`config.mk`:
```
export PLATFORM = ihp-sg13g2
export DESIGN_NAME = fizzbuzz_sequencer
export DESIGN_NICKNAME = d
export VERILOG_FILES = /design/src/rtl/fizzbuzz_sequencer.sv
export SDC_FILE = /design/constraint.sdc
export NUM_CORES = 1
export LEC_CHECK = 0
export BUFFER_PORTS_ARGS = -buffer_cell sg13g2_buf_2
export CORE_MARGIN = 20
export CORE_UTILIZATION = 23
export CTS_CLUSTER_SIZE = 6
export DETAILED_ROUTE_END_ITERATION = 16
export PLACE_DENSITY = 0.37
export REMOVE_ABC_BUFFERS = 1
export SYNTH_ARGS = -nofsm -noshare
export SYNTH_HDL_FRONTEND = slang
export SYNTH_SLANG_ARGS = --single-unit
```
`constraint.sdc`:
```
create_clock -name clk -period 2.9 [get_ports clk]
set_input_delay 0.435 -clock clk [delete_from_list [all_inputs] [get_ports clk]]
set_output_delay 0.435 -clock clk [all_outputs]
set_load 0.01 [all_outputs]
```
`src/rtl/fizzbuzz_sequencer.sv`:
```
// Fizz/buzz run controller: takes a divisor/limit config over a valid/ready handshake and
// streams one classified token per count value, using incremental residues rather than modulo.
module fizzbuzz_sequencer #(
   parameter int CNT_W = 8,
   parameter int DIV_W = 4
) (
   input  logic             clk,
   input  logic             reset,
   input  logic             cfg_valid,
   output logic             cfg_ready,
   input  logic [DIV_W-1:0] cfg_fizz,
   input  logic [DIV_W-1:0] cfg_buzz,
   input  logic [CNT_W-1:0] cfg_limit,
   output logic             cfg_err,
   input  logic             start,
   input  logic             abort,
   output logic             out_valid,
   input  logic             out_ready,
   output logic [CNT_W-1:0] out_value,
   output logic [1:0]       out_kind,
   output logic             busy,
   output logic             done
);

   localparam logic [1:0] ST_IDLE = 2'd0;
   localparam logic [1:0] ST_RUN  = 2'd1;
   localparam logic [1:0] ST_DONE = 2'd2;

   logic [1:0]       state_q, state_d;
   logic [DIV_W-1:0] fizz_q, fizz_d, buzz_q, buzz_d;
   logic [CNT_W-1:0] limit_q, limit_d;
   logic [DIV_W-1:0] rf_q, rf_d, rb_q, rb_d;
   logic             valid_q, valid_d;
   logic [CNT_W-1:0] value_q, value_d;
   logic [1:0]       kind_q, kind_d;
   logic             err_q, err_d;

   logic             cfg_hs_s, cfg_legal_s;
   logic [DIV_W-1:0] eff_fizz_s, eff_buzz_s;
   logic [DIV_W-1:0] rf_start_s, rb_start_s, rf_step_s, rb_step_s;

   assign cfg_ready = (state_q != ST_RUN);
   assign busy      = (state_q == ST_RUN);
   assign done      = (state_q == ST_DONE);
   assign out_valid = valid_q;
   assign out_value = value_q;
   assign out_kind  = kind_q;
   assign cfg_err   = err_q;

   assign cfg_hs_s    = cfg_valid && cfg_ready;
   assign cfg_legal_s = (cfg_fizz != '0) && (cfg_buzz != '0) && (cfg_limit != '0);
   // A run started alongside a legal config handshake must see the new divisors.
   assign eff_fizz_s  = (cfg_hs_s && cfg_legal_s) ? cfg_fizz : fizz_q;
   assign eff_buzz_s  = (cfg_hs_s && cfg_legal_s) ? cfg_buzz : buzz_q;
   assign rf_start_s  = (eff_fizz_s == DIV_W'(1)) ? DIV_W'(0) : DIV_W'(1);
   assign rb_start_s  = (eff_buzz_s == DIV_W'(1)) ? DIV_W'(0) : DIV_W'(1);
   assign rf_step_s   = (rf_q == fizz_q - DIV_W'(1)) ? DIV_W'(0) : rf_q + DIV_W'(1);
   assign rb_step_s   = (rb_q == buzz_q - DIV_W'(1)) ? DIV_W'(0) : rb_q + DIV_W'(1);

   always_comb begin
      state_d = state_q;
      fizz_d  = fizz_q;
      buzz_d  = buzz_q;
      limit_d = limit_q;
      rf_d    = rf_q;
      rb_d    = rb_q;
      valid_d = valid_q;
      value_d = value_q;
      kind_d  = kind_q;
      err_d   = 1'b0;

      if (cfg_hs_s && cfg_legal_s) begin
         fizz_d  = cfg_fizz;
         buzz_d  = cfg_buzz;
         limit_d = cfg_limit;
      end else begin
         err_d = cfg_hs_s;
      end

      case (state_q)
         ST_IDLE, ST_DONE: begin
            if (start) begin
               state_d = ST_RUN;
               valid_d = 1'b1;
               value_d = CNT_W'(1);
               rf_d    = rf_start_s;
               rb_d    = rb_start_s;
               kind_d  = {rb_start_s == DIV_W'(0), rf_start_s == DIV_W'(0)};
            end else begin
               state_d = state_q;
            end
         end
         ST_RUN: begin
            // Abort withdraws the token even under back-pressure.
            if (abort) begin
               state_d = ST_IDLE;
               valid_d = 1'b0;
            end else if (valid_q && out_ready) begin
               if (value_q == limit_q) begin
                  state_d = ST_DONE;
                  valid_d = 1'b0;
               end else begin
                  value_d = value_q + CNT_W'(1);
                  rf_d    = rf_step_s;
                  rb_d    = rb_step_s;
                  kind_d  = {rb_step_s == DIV_W'(0), rf_step_s == DIV_W'(0)};
               end
            end else begin
               state_d = ST_RUN;
            end
         end
         default: begin
            state_d = ST_IDLE;
            valid_d = 1'b0;
         end
      endcase
   end

   always_ff @(posedge clk) begin
      if (reset) begin
         state_q <= ST_IDLE;
         fizz_q  <= DIV_W'(3);
         buzz_q  <= DIV_W'(5);
         limit_q <= CNT_W'(100);
         rf_q    <= '0;
         rb_q    <= '0;
         valid_q <= 1'b0;
         value_q <= '0;
         kind_q  <= 2'd0;
         err_q   <= 1'b0;
      end else begin
         state_q <= state_d;
         fizz_q  <= fizz_d;
         buzz_q  <= buzz_d;
         limit_q <= limit_d;
         rf_q    <= rf_d;
         rb_q    <= rb_d;
         valid_q <= valid_d;
         value_q <= value_d;
         kind_q  <= kind_d;
         err_q   <= err_d;
      end
   end

endmodule
```
# Word level (Yosys, flattened, before mapping)
# Index checks and enable logic that the tools add are counted.
[word_totals] reg_bits=38 wordCells=85
[op_classes] n_addsub=5 eq_ne=15 mux=36 reduce_logical=19
[ops] op="4-bit two-way mux" n=12
[ops] op="8-bit two-way mux" n=4
[ops] op="4-bit logical NOT" n=4
[ops] op="2-bit two-way mux" n=8
[ops] op="4-bit case mux with 2 select lines" n=2
[ops] op="8-bit case mux with 2 select lines" n=1
[ops] op="4-bit by 1-bit adder with 4-bit output (second input constant)" n=2
[ops] op="8-bit by 1-bit adder with 8-bit output (second input constant)" n=1
[ops] op="4-bit by 1-bit equality test with 1-bit output (second input constant)" n=2
[ops] op="4-bit equality test" n=2
[ops] op="8-bit equality test" n=1
[ops] op="2-bit case mux with 2 select lines" n=2
[ops] op="4-bit nonzero test" n=2
[ops] op="8-bit nonzero test" n=1
[ops] op="4-bit by 1-bit subtractor with 4-bit output (second input constant)" n=2
[ops] op="1-bit two-way mux" n=6
[ops] op="2-bit != test (second input constant)" n=3
[ops] op="3-bit by 2-bit != test with 1-bit output (second input constant)" n=2
[ops] op="1-bit logical AND" n=5
[ops] op="5-bit AND reduction" n=1
[ops] op="2-bit by 1-bit != test with 1-bit output (second input constant)" n=2
[ops] op="4-bit by 3-bit != test with 1-bit output (second input constant)" n=1
[ops] op="2-bit OR reduction" n=2
[ops] op="3-bit AND reduction" n=1
[ops] op="6 further kinds" n=6

# Longest topological paths before layout
# Gate-level depths: netlist of the first run.
[logic_depth] ltp_word=10 mapped_depth=8 ltp_nobuf=6

# Least setup slack after synthesis of the first run
# No wires, ideal clock.
[synth_path] kind="input -> register" from="in cfg_limit[0]" to="reg buzz_q[1]" setup_ns=0.117 arrival_ns=1.235 slack_ns=1.548 cell_stages=7 n_path_buf=2 path_cell_list="nor4_1 -> a21oi_1 -> nand4_1 -> buf_4 -> buf_8 -> mux2_1 -> and2_1"
[synth_via] elab_chain_cells=4
[synth_lines] item="start: declaration" line_no="13" rtl="input logic [CNT_W-1:0] cfg_limit,"
[synth_lines] item="8-bit nonzero test" line_no="51" rtl="assign cfg_legal_s = (cfg_fizz != '0) && (cfg_buzz != '0) && (cfg_limit != '0);"
[synth_lines] item="1-bit logical AND" line_no="51"
[synth_lines] item="1-bit logical AND" line_no="72" rtl="if (cfg_hs_s && cfg_legal_s) begin"
[synth_lines] item="4-bit two-way mux"
[synth_lines] item="end signal: assignment" line_no="134" rtl="buzz_q <= buzz_d;"
[synth_lines] item="end: declaration" line_no="30" rtl="logic [DIV_W-1:0] fizz_q, fizz_d, buzz_q, buzz_d;"
# No other way between the ends.
# A chain may end at the register's enable or synchronous reset.

# Worst setup path in the final report of the first run
[layout_path] from="reg state_q[1]" to="reg limit_q[3]"
[layout_via] elab_chain_cells=3
[layout_lines] item="start: declaration" line_no="29" rtl="logic [1:0] state_q, state_d;"
[layout_lines] item="start signal: assignment" line_no="132" rtl="state_q <= state_d;"
[layout_lines] item="2-bit by 1-bit != test with 1-bit output" line_no="42" rtl="assign cfg_ready = (state_q != ST_RUN);"
[layout_lines] item="1-bit logical AND" line_no="50" rtl="assign cfg_hs_s = cfg_valid && cfg_ready;"
[layout_lines] item="1-bit logical AND" line_no="72"
[layout_lines] item="end signal: assignment" line_no="135" rtl="limit_q <= limit_d;"
[layout_lines] item="end: declaration" line_no="31" rtl="logic [CNT_W-1:0] limit_q, limit_d;"
# No other way between the ends.

==> impl_metrics.py, run 1 <==
metrics = {
    "grt": {
        "grt.total_usage_pct": 4.59,
        "overflow": 0,
        "grt_pass1_vias": 2174,
        "grt_pass1_wl_mm": 14.7,
        "grt_max_degree": 9,
        "antenna_found_initial": 0,
    },
    "timing": {
        "setup_slack_ps": 1130,
        "drv_fanout": 0,
        "relSlewSlack_pct": 82.4,
        "final_max_slew_viol_count": 0,
        "fin_setup_tns_ps": 0,
        "worstMarginPinSlew_ps": 440,
        "period_minus_slack_ps": 1770,
        "setup_viol": 0,
        "fmax_ghz": 0.566,
        "rsz0062_at_grt": "no",
        "timing.final.crit_share_pct": 60.9,
        "fin_worst_skew_ps": 6.72,
        "hold_viol_final": 0,
    },
    "synth": {
        "synthCells": 250,
        "ys_types": 33,
        "synth.largest_area_cell": "dfrbpq_1",
        "ys_seq_elements": 38,
        "yosys-top-cells-area": "dfrbpq_1, mux2_1, a21oi_1",
        "syn_avg_cell_area_um2": 16.1,
        "ys_seq_area_share_pct": 46.3,
        "yosysTopAreaCellShare_pct": 46.3,
        "ys_warn_count": 1,
        "mappedNetlistArea_um2": 4020,
    },
    "finish": {
        "final_nets": 358,
        "layout_common_cells": "dfrbpq_1, tiehi, buf_2",
        "n_antenna_cell": 0,
        "area_growth_pct": 17.8,
        "drive_gt1_share_pct": 14.6,
    },
    "routing": {
        "first_pass_iters": 4,
        "via_per_inst": 5.72,
        "metal3_length_mm": 4.43,
        "first_iter_violations": 72,
        "wl_metal4_um": 57,
        "wl_metal2_mm": 4.84,
        "wl_per_cell_um": 27.8,
        "ant_nets": 0,
        "via_count": 1922,
        "totalWireLength_mm": 9.33,
        "drcViolationCount": 0,
    },
    "clocking": {
        "cts_sinks": 38,
        "cts_tree": "done",
        "post-cts-setup-buffer-count": 0,
        "clk_root_buffer_cell": "buf_4",
        "clk_latency_ps": 230,
        "cts_resized": 0,
        "clk_pin_slew_ps": 40,
        "hold_buffers": 0,
        "clk_path_buf_depth": 2,
        "cts_made_buffers": 9,
        "htreeDepth": 3,
    },
    "die": {
        "core_area_um2": 17000,
        "rows": 34,
        "io_pins": 37,
        "taps": 0,
        "start_util_pct": 23.7,
        "dieHeight_um": 172,
        "die_x_um": 172,
        "fp.dieArea_um2": 29700,
    },
    "power": {
        "p_per_area_nw_per_um2": 234,
        "ir_drop_uv": 1670,
        "p_leak_nw": 773,
    },
    "worst_setup_path": {
        "start_kind": "register",
        "cp-end-kind": "register",
        "criticalPathCategory": "register to register",
        "arrival_ps": 1880,
        "cp_max_fo": 8,
        "worstPathRequired_ps": 3020,
    },
    "placed_design": {
        "dp_slack_ps": 1050,
        "dp_hpwl_mm": 7.33,
        "port_buffers": 36,
        "gp_congestion": 0.481,
    },
    "min_path": {
        "min_path_type": "register to register",
    },
    "job": {
        "drv_cap": 0,
    },
    "outcome": {
        "status": "complete, no violations",
    },
}
==> stage by stage <==
step           hold slack, ps  instances  power (W)  instance area, um^2  util, %
2_1_floorplan             277        277   0.000820                 4190        -
6_report                  309        336    0.00111                 4740     27.9
3_3_place_gp              296        325   0.000872                 4600     27.1
3_5_place_dp              300        325   0.000870                 4600     27.1
4_1_cts                   313        336    0.00113                 4740     27.9
5_1_grt                   341        336    0.00116                 4740     27.9
==> cell type report <==
class	instances	area [um^2]
sequential	38	1860
tie	38	276
multi-input combinational	185	1960
timing repair buffer	48	414
fill	1189	12200
clock inverter	2	10.9
inverter	16	88.9
clock buffer	9	131
==> routing by layer <==
metal	up-vias	track usage (%)	share of wire, %
Metal3	10	7.95	47
Metal1	1052	-	-
Metal4	0	0	0.61
Metal2	860	10.7	52
Metal5	-	0	0
==> kinds of logic (layout without fill, tap and decap cells) <==
kind of cell	Yosys count	count (layout)	share of synthesized area [%]
flops	38	38	46.3
simple gates	108	108	25.6
mux	13	13	5.86
other cells	1	38	0.180
xor+xnor	14	14	5.05
buf+inv	26	75	4.87
compound gates	50	50	12.2
==> registers in the layout, indices dropped and copies added (netlist names) <==
signal and cells:
limit_q 8, out_value 8, buzz_q 4, fizz_q 4, rb_q 4, rf_q 4
out_kind 2, state_q 2, cfg_err 1, out_valid 1
==> power by group <==
part / switching [W] / internal (W)
combinational: 0.0000675 / 0.0000512
sequential: 0.0000148 / 0.000726
clock: 0.000133 / 0.000116
total: 0.000215 / 0.000893
==> worst max-delay path, stage by stage, from the launching register on <==
cell      delay [ps]
dfrbpq_1         190
nand2b_2          90
buf_1            170
buf_1            220
nand4_1          430
buf_1            280
mux2_1           180
and2_1            90
==> cell usage after synthesis <==
cell	instances
nor2_1	19
tiehi	1
dfrbpq_1	38
nor3_2	2
nand2b_1	6
or3_1	2
nor2b_1	2
o21ai_1	16
and3_1	2
or4_1	2
a21o_1	1
or2_1	7
nand3_1	9
inv_2	1
xor2_1	3
a21oi_1	24
nand2_1	13
buf_1	5
a22oi_1	4
and4_1	2
buf_4	2
nand2b_2	1
mux2_1	13
nor3_1	7
buf_8	1
nand3b_1	3
xnor2_1	11
nor4_1	9
buf_2	2
nand4_1	13
a221oi_1	5
inv_1	15
and2_1	9
==> worst paths after layout <==
kind | start | endpoint | slack (ps) | cells after the start
worst min register to register | state_q[1] | state_q[1] | 310 | 2
worst max register to register | state_q[1] | limit_q[3] | 1130 | 7
worst max-delay path | state_q[1] | limit_q[3] | 1130 | 7
worst min-delay path | state_q[1] | state_q[1] | 310 | 2
Power figures use the tool's default switching activity.
==> run 2, diff against run 1 <==
==> constraint.sdc (replaced) <==
create_clock -name clk -period 1.7 [get_ports clk]
set_input_delay 0.255 -clock clk [delete_from_list [all_inputs] [get_ports clk]]
set_output_delay 0.255 -clock clk [all_outputs]
set_load 0.01 [all_outputs]
==> impl_metrics.py, run 2 (synthesis results as in run 1) <==
metrics = {
    "finish": {
        "fillers": 1181,
        "area_growth_pct": 19.7,
        "drive_gt1_share_pct": 14.7,
        "n_antenna_cell": 0,
        "final_nets": 368,
        "layout_common_cells": "dfrbpq_1, tiehi, buf_2",
        "seqCellArea_um2": 1860,
        "multi_input_area_um2": 1960,
    },
    "grt": {
        "overflow": 0,
        "grt_max_degree": 9,
        "grt_pass1_vias": 2212,
        "grt.total_usage_pct": 4.66,
        "grt_pass1_wl_mm": 14.8,
        "antenna_found_initial": 0,
    },
    "clocking": {
        "post-cts-setup-buffer-count": 0,
        "cts_resized": 0,
        "clk_root_buffer_cell": "buf_4",
        "cts_made_buffers": 9,
        "hold_buffers": 0,
        "clk_path_buf_depth": 2,
        "clk_latency_ps": 230,
        "htreeDepth": 3,
        "cts_tree": "done",
        "cts_sinks": 38,
        "clk_pin_slew_ps": 50,
    },
    "routing": {
        "drcViolationCount": 0,
        "routed.top_layer": "Metal4",
        "via_per_inst": 5.80,
        "first_iter_violations": 115,
        "metal3_length_mm": 4.45,
        "via_count": 2007,
        "wl_metal4_um": 125,
        "wl_metal2_mm": 4.91,
        "first_pass_iters": 4,
        "ant_nets": 0,
        "totalWireLength_mm": 9.49,
        "wl_per_cell_um": 27.4,
    },
    "timing": {
        "period_minus_slack_ps": 1460,
        "fin_worst_skew_ps": 9.89,
        "setup_viol": 0,
        "hold_viol_final": 0,
        "fin_hold_ws_ps": 223,
        "relSlewSlack_pct": 83.8,
        "fmax_ghz": 0.685,
        "drv_fanout": 0,
        "rsz0062_at_grt": "no",
        "worstMarginPinSlew_ps": 405,
        "fin_setup_tns_ps": 0,
        "final_max_slew_viol_count": 0,
        "timing.final.crit_share_pct": 85.8,
    },
    "power": {
        "pwr-share-comb_pct": 11.0,
        "p_leak_nw": 769,
        "p_per_area_nw_per_um2": 395,
        "p_seq_share_pct": 66.5,
        "ir_drop_uv": 2300,
        "intPower_w": 0.00153,
        "power_frac_clock_pct": 22.5,
        "switchingPower_w": 0.000372,
        "switching_share_pct": 19.6,
    },
    "worst_setup_path": {
        "criticalPathCategory": "register to register",
        "cp-end-kind": "register",
        "cp_max_fo": 8,
        "reg2reg_depth": 7,
        "worstPathRequired_ps": 1790,
        "start_kind": "register",
        "arrival_ps": 1550,
    },
    "die": {
        "rows": 34,
        "dieHeight_um": 172,
        "taps": 0,
        "core_area_um2": 17000,
        "fp.dieArea_um2": 29700,
        "io_pins": 37,
        "die_x_um": 172,
        "start_util_pct": 23.7,
    },
    "job": {
        "drv_cap": 0,
    },
    "min_path": {
        "hold_depth": 3,
        "min_path_type": "input port to register",
    },
    "placed_design": {
        "dp_hpwl_mm": 7.55,
        "port_buffers": 36,
        "gp_congestion": 0.479,
    },
    "outcome": {
        "status": "complete, no violations",
    },
}
[run 2: changes by cell type in the layout (fill, tap and decap cells not counted)]
cell	previous run	this run
buf_2	36	38
buf_1	12	20
[run 2: layout make-up]
cell class              instances  share of cell area [%]
tie cells                      38                    5.73
inverters                      16                    1.85
clock buffers                   9                    2.71
clock inverters                 2                   0.226
flip-flops and latches         38                    38.6
multi-input cells             185                    40.7
repair buffers                 58                    10.2
[run 2: layer usage]
layer / up-vias / GRT usage (%)
Metal5: - / 0
Metal4: 0 / 0.0622
Metal3: 26 / 7.98
Metal2: 903 / 10.9
Metal1: 1078 / -
[run 2: power by group through the flow]
stage | sequential (W) | clock [W] | combinational, W
2_1_floorplan | 0.00127 | 0 | 0.000125
3_3_place_gp | 0.00128 | 0 | 0.000213
3_5_place_dp | 0.00128 | 0 | 0.000211
4_1_cts | 0.00126 | 0.000451 | 0.000212
5_1_grt | 0.00127 | 0.000484 | 0.000236
6_report | 0.00126 | 0.000428 | 0.000209
[run 2: worst max-delay path, cell delays in order, from the launching register on]
cell and delay, ps:
dfrbpq_1 230, xnor2_1 110, nand4_1 260, nor3_2 170
or2_1 120, buf_1 180, nor2_1 110, a221oi_1 120
[run 2: metrics by stage]
stage | cell area (um^2) | utilization (%) | setup WS (ps) | total power [W] | cells
2_1_floorplan | 4190 | - | -26.5 | 0.00140 | 277
3_3_place_gp | 4680 | 27.6 | 195 | 0.00149 | 335
3_5_place_dp | 4680 | 27.6 | 181 | 0.00149 | 335
4_1_cts | 4820 | 28.4 | 228 | 0.00193 | 346
5_1_grt | 4820 | 28.4 | 49.0 | 0.00199 | 346
6_report | 4820 | 28.4 | 241 | 0.00190 | 346
[run 2: path summary, 6_finish.rpt]
kind | start | end | slack [ps]
worst max-delay path | out_value[7] | rb_q[0] | 240
worst min-delay path | start | out_valid | 220
worst max register to register | out_value[7] | rb_q[0] | 240
worst min register to register | state_q[1] | state_q[1] | 310
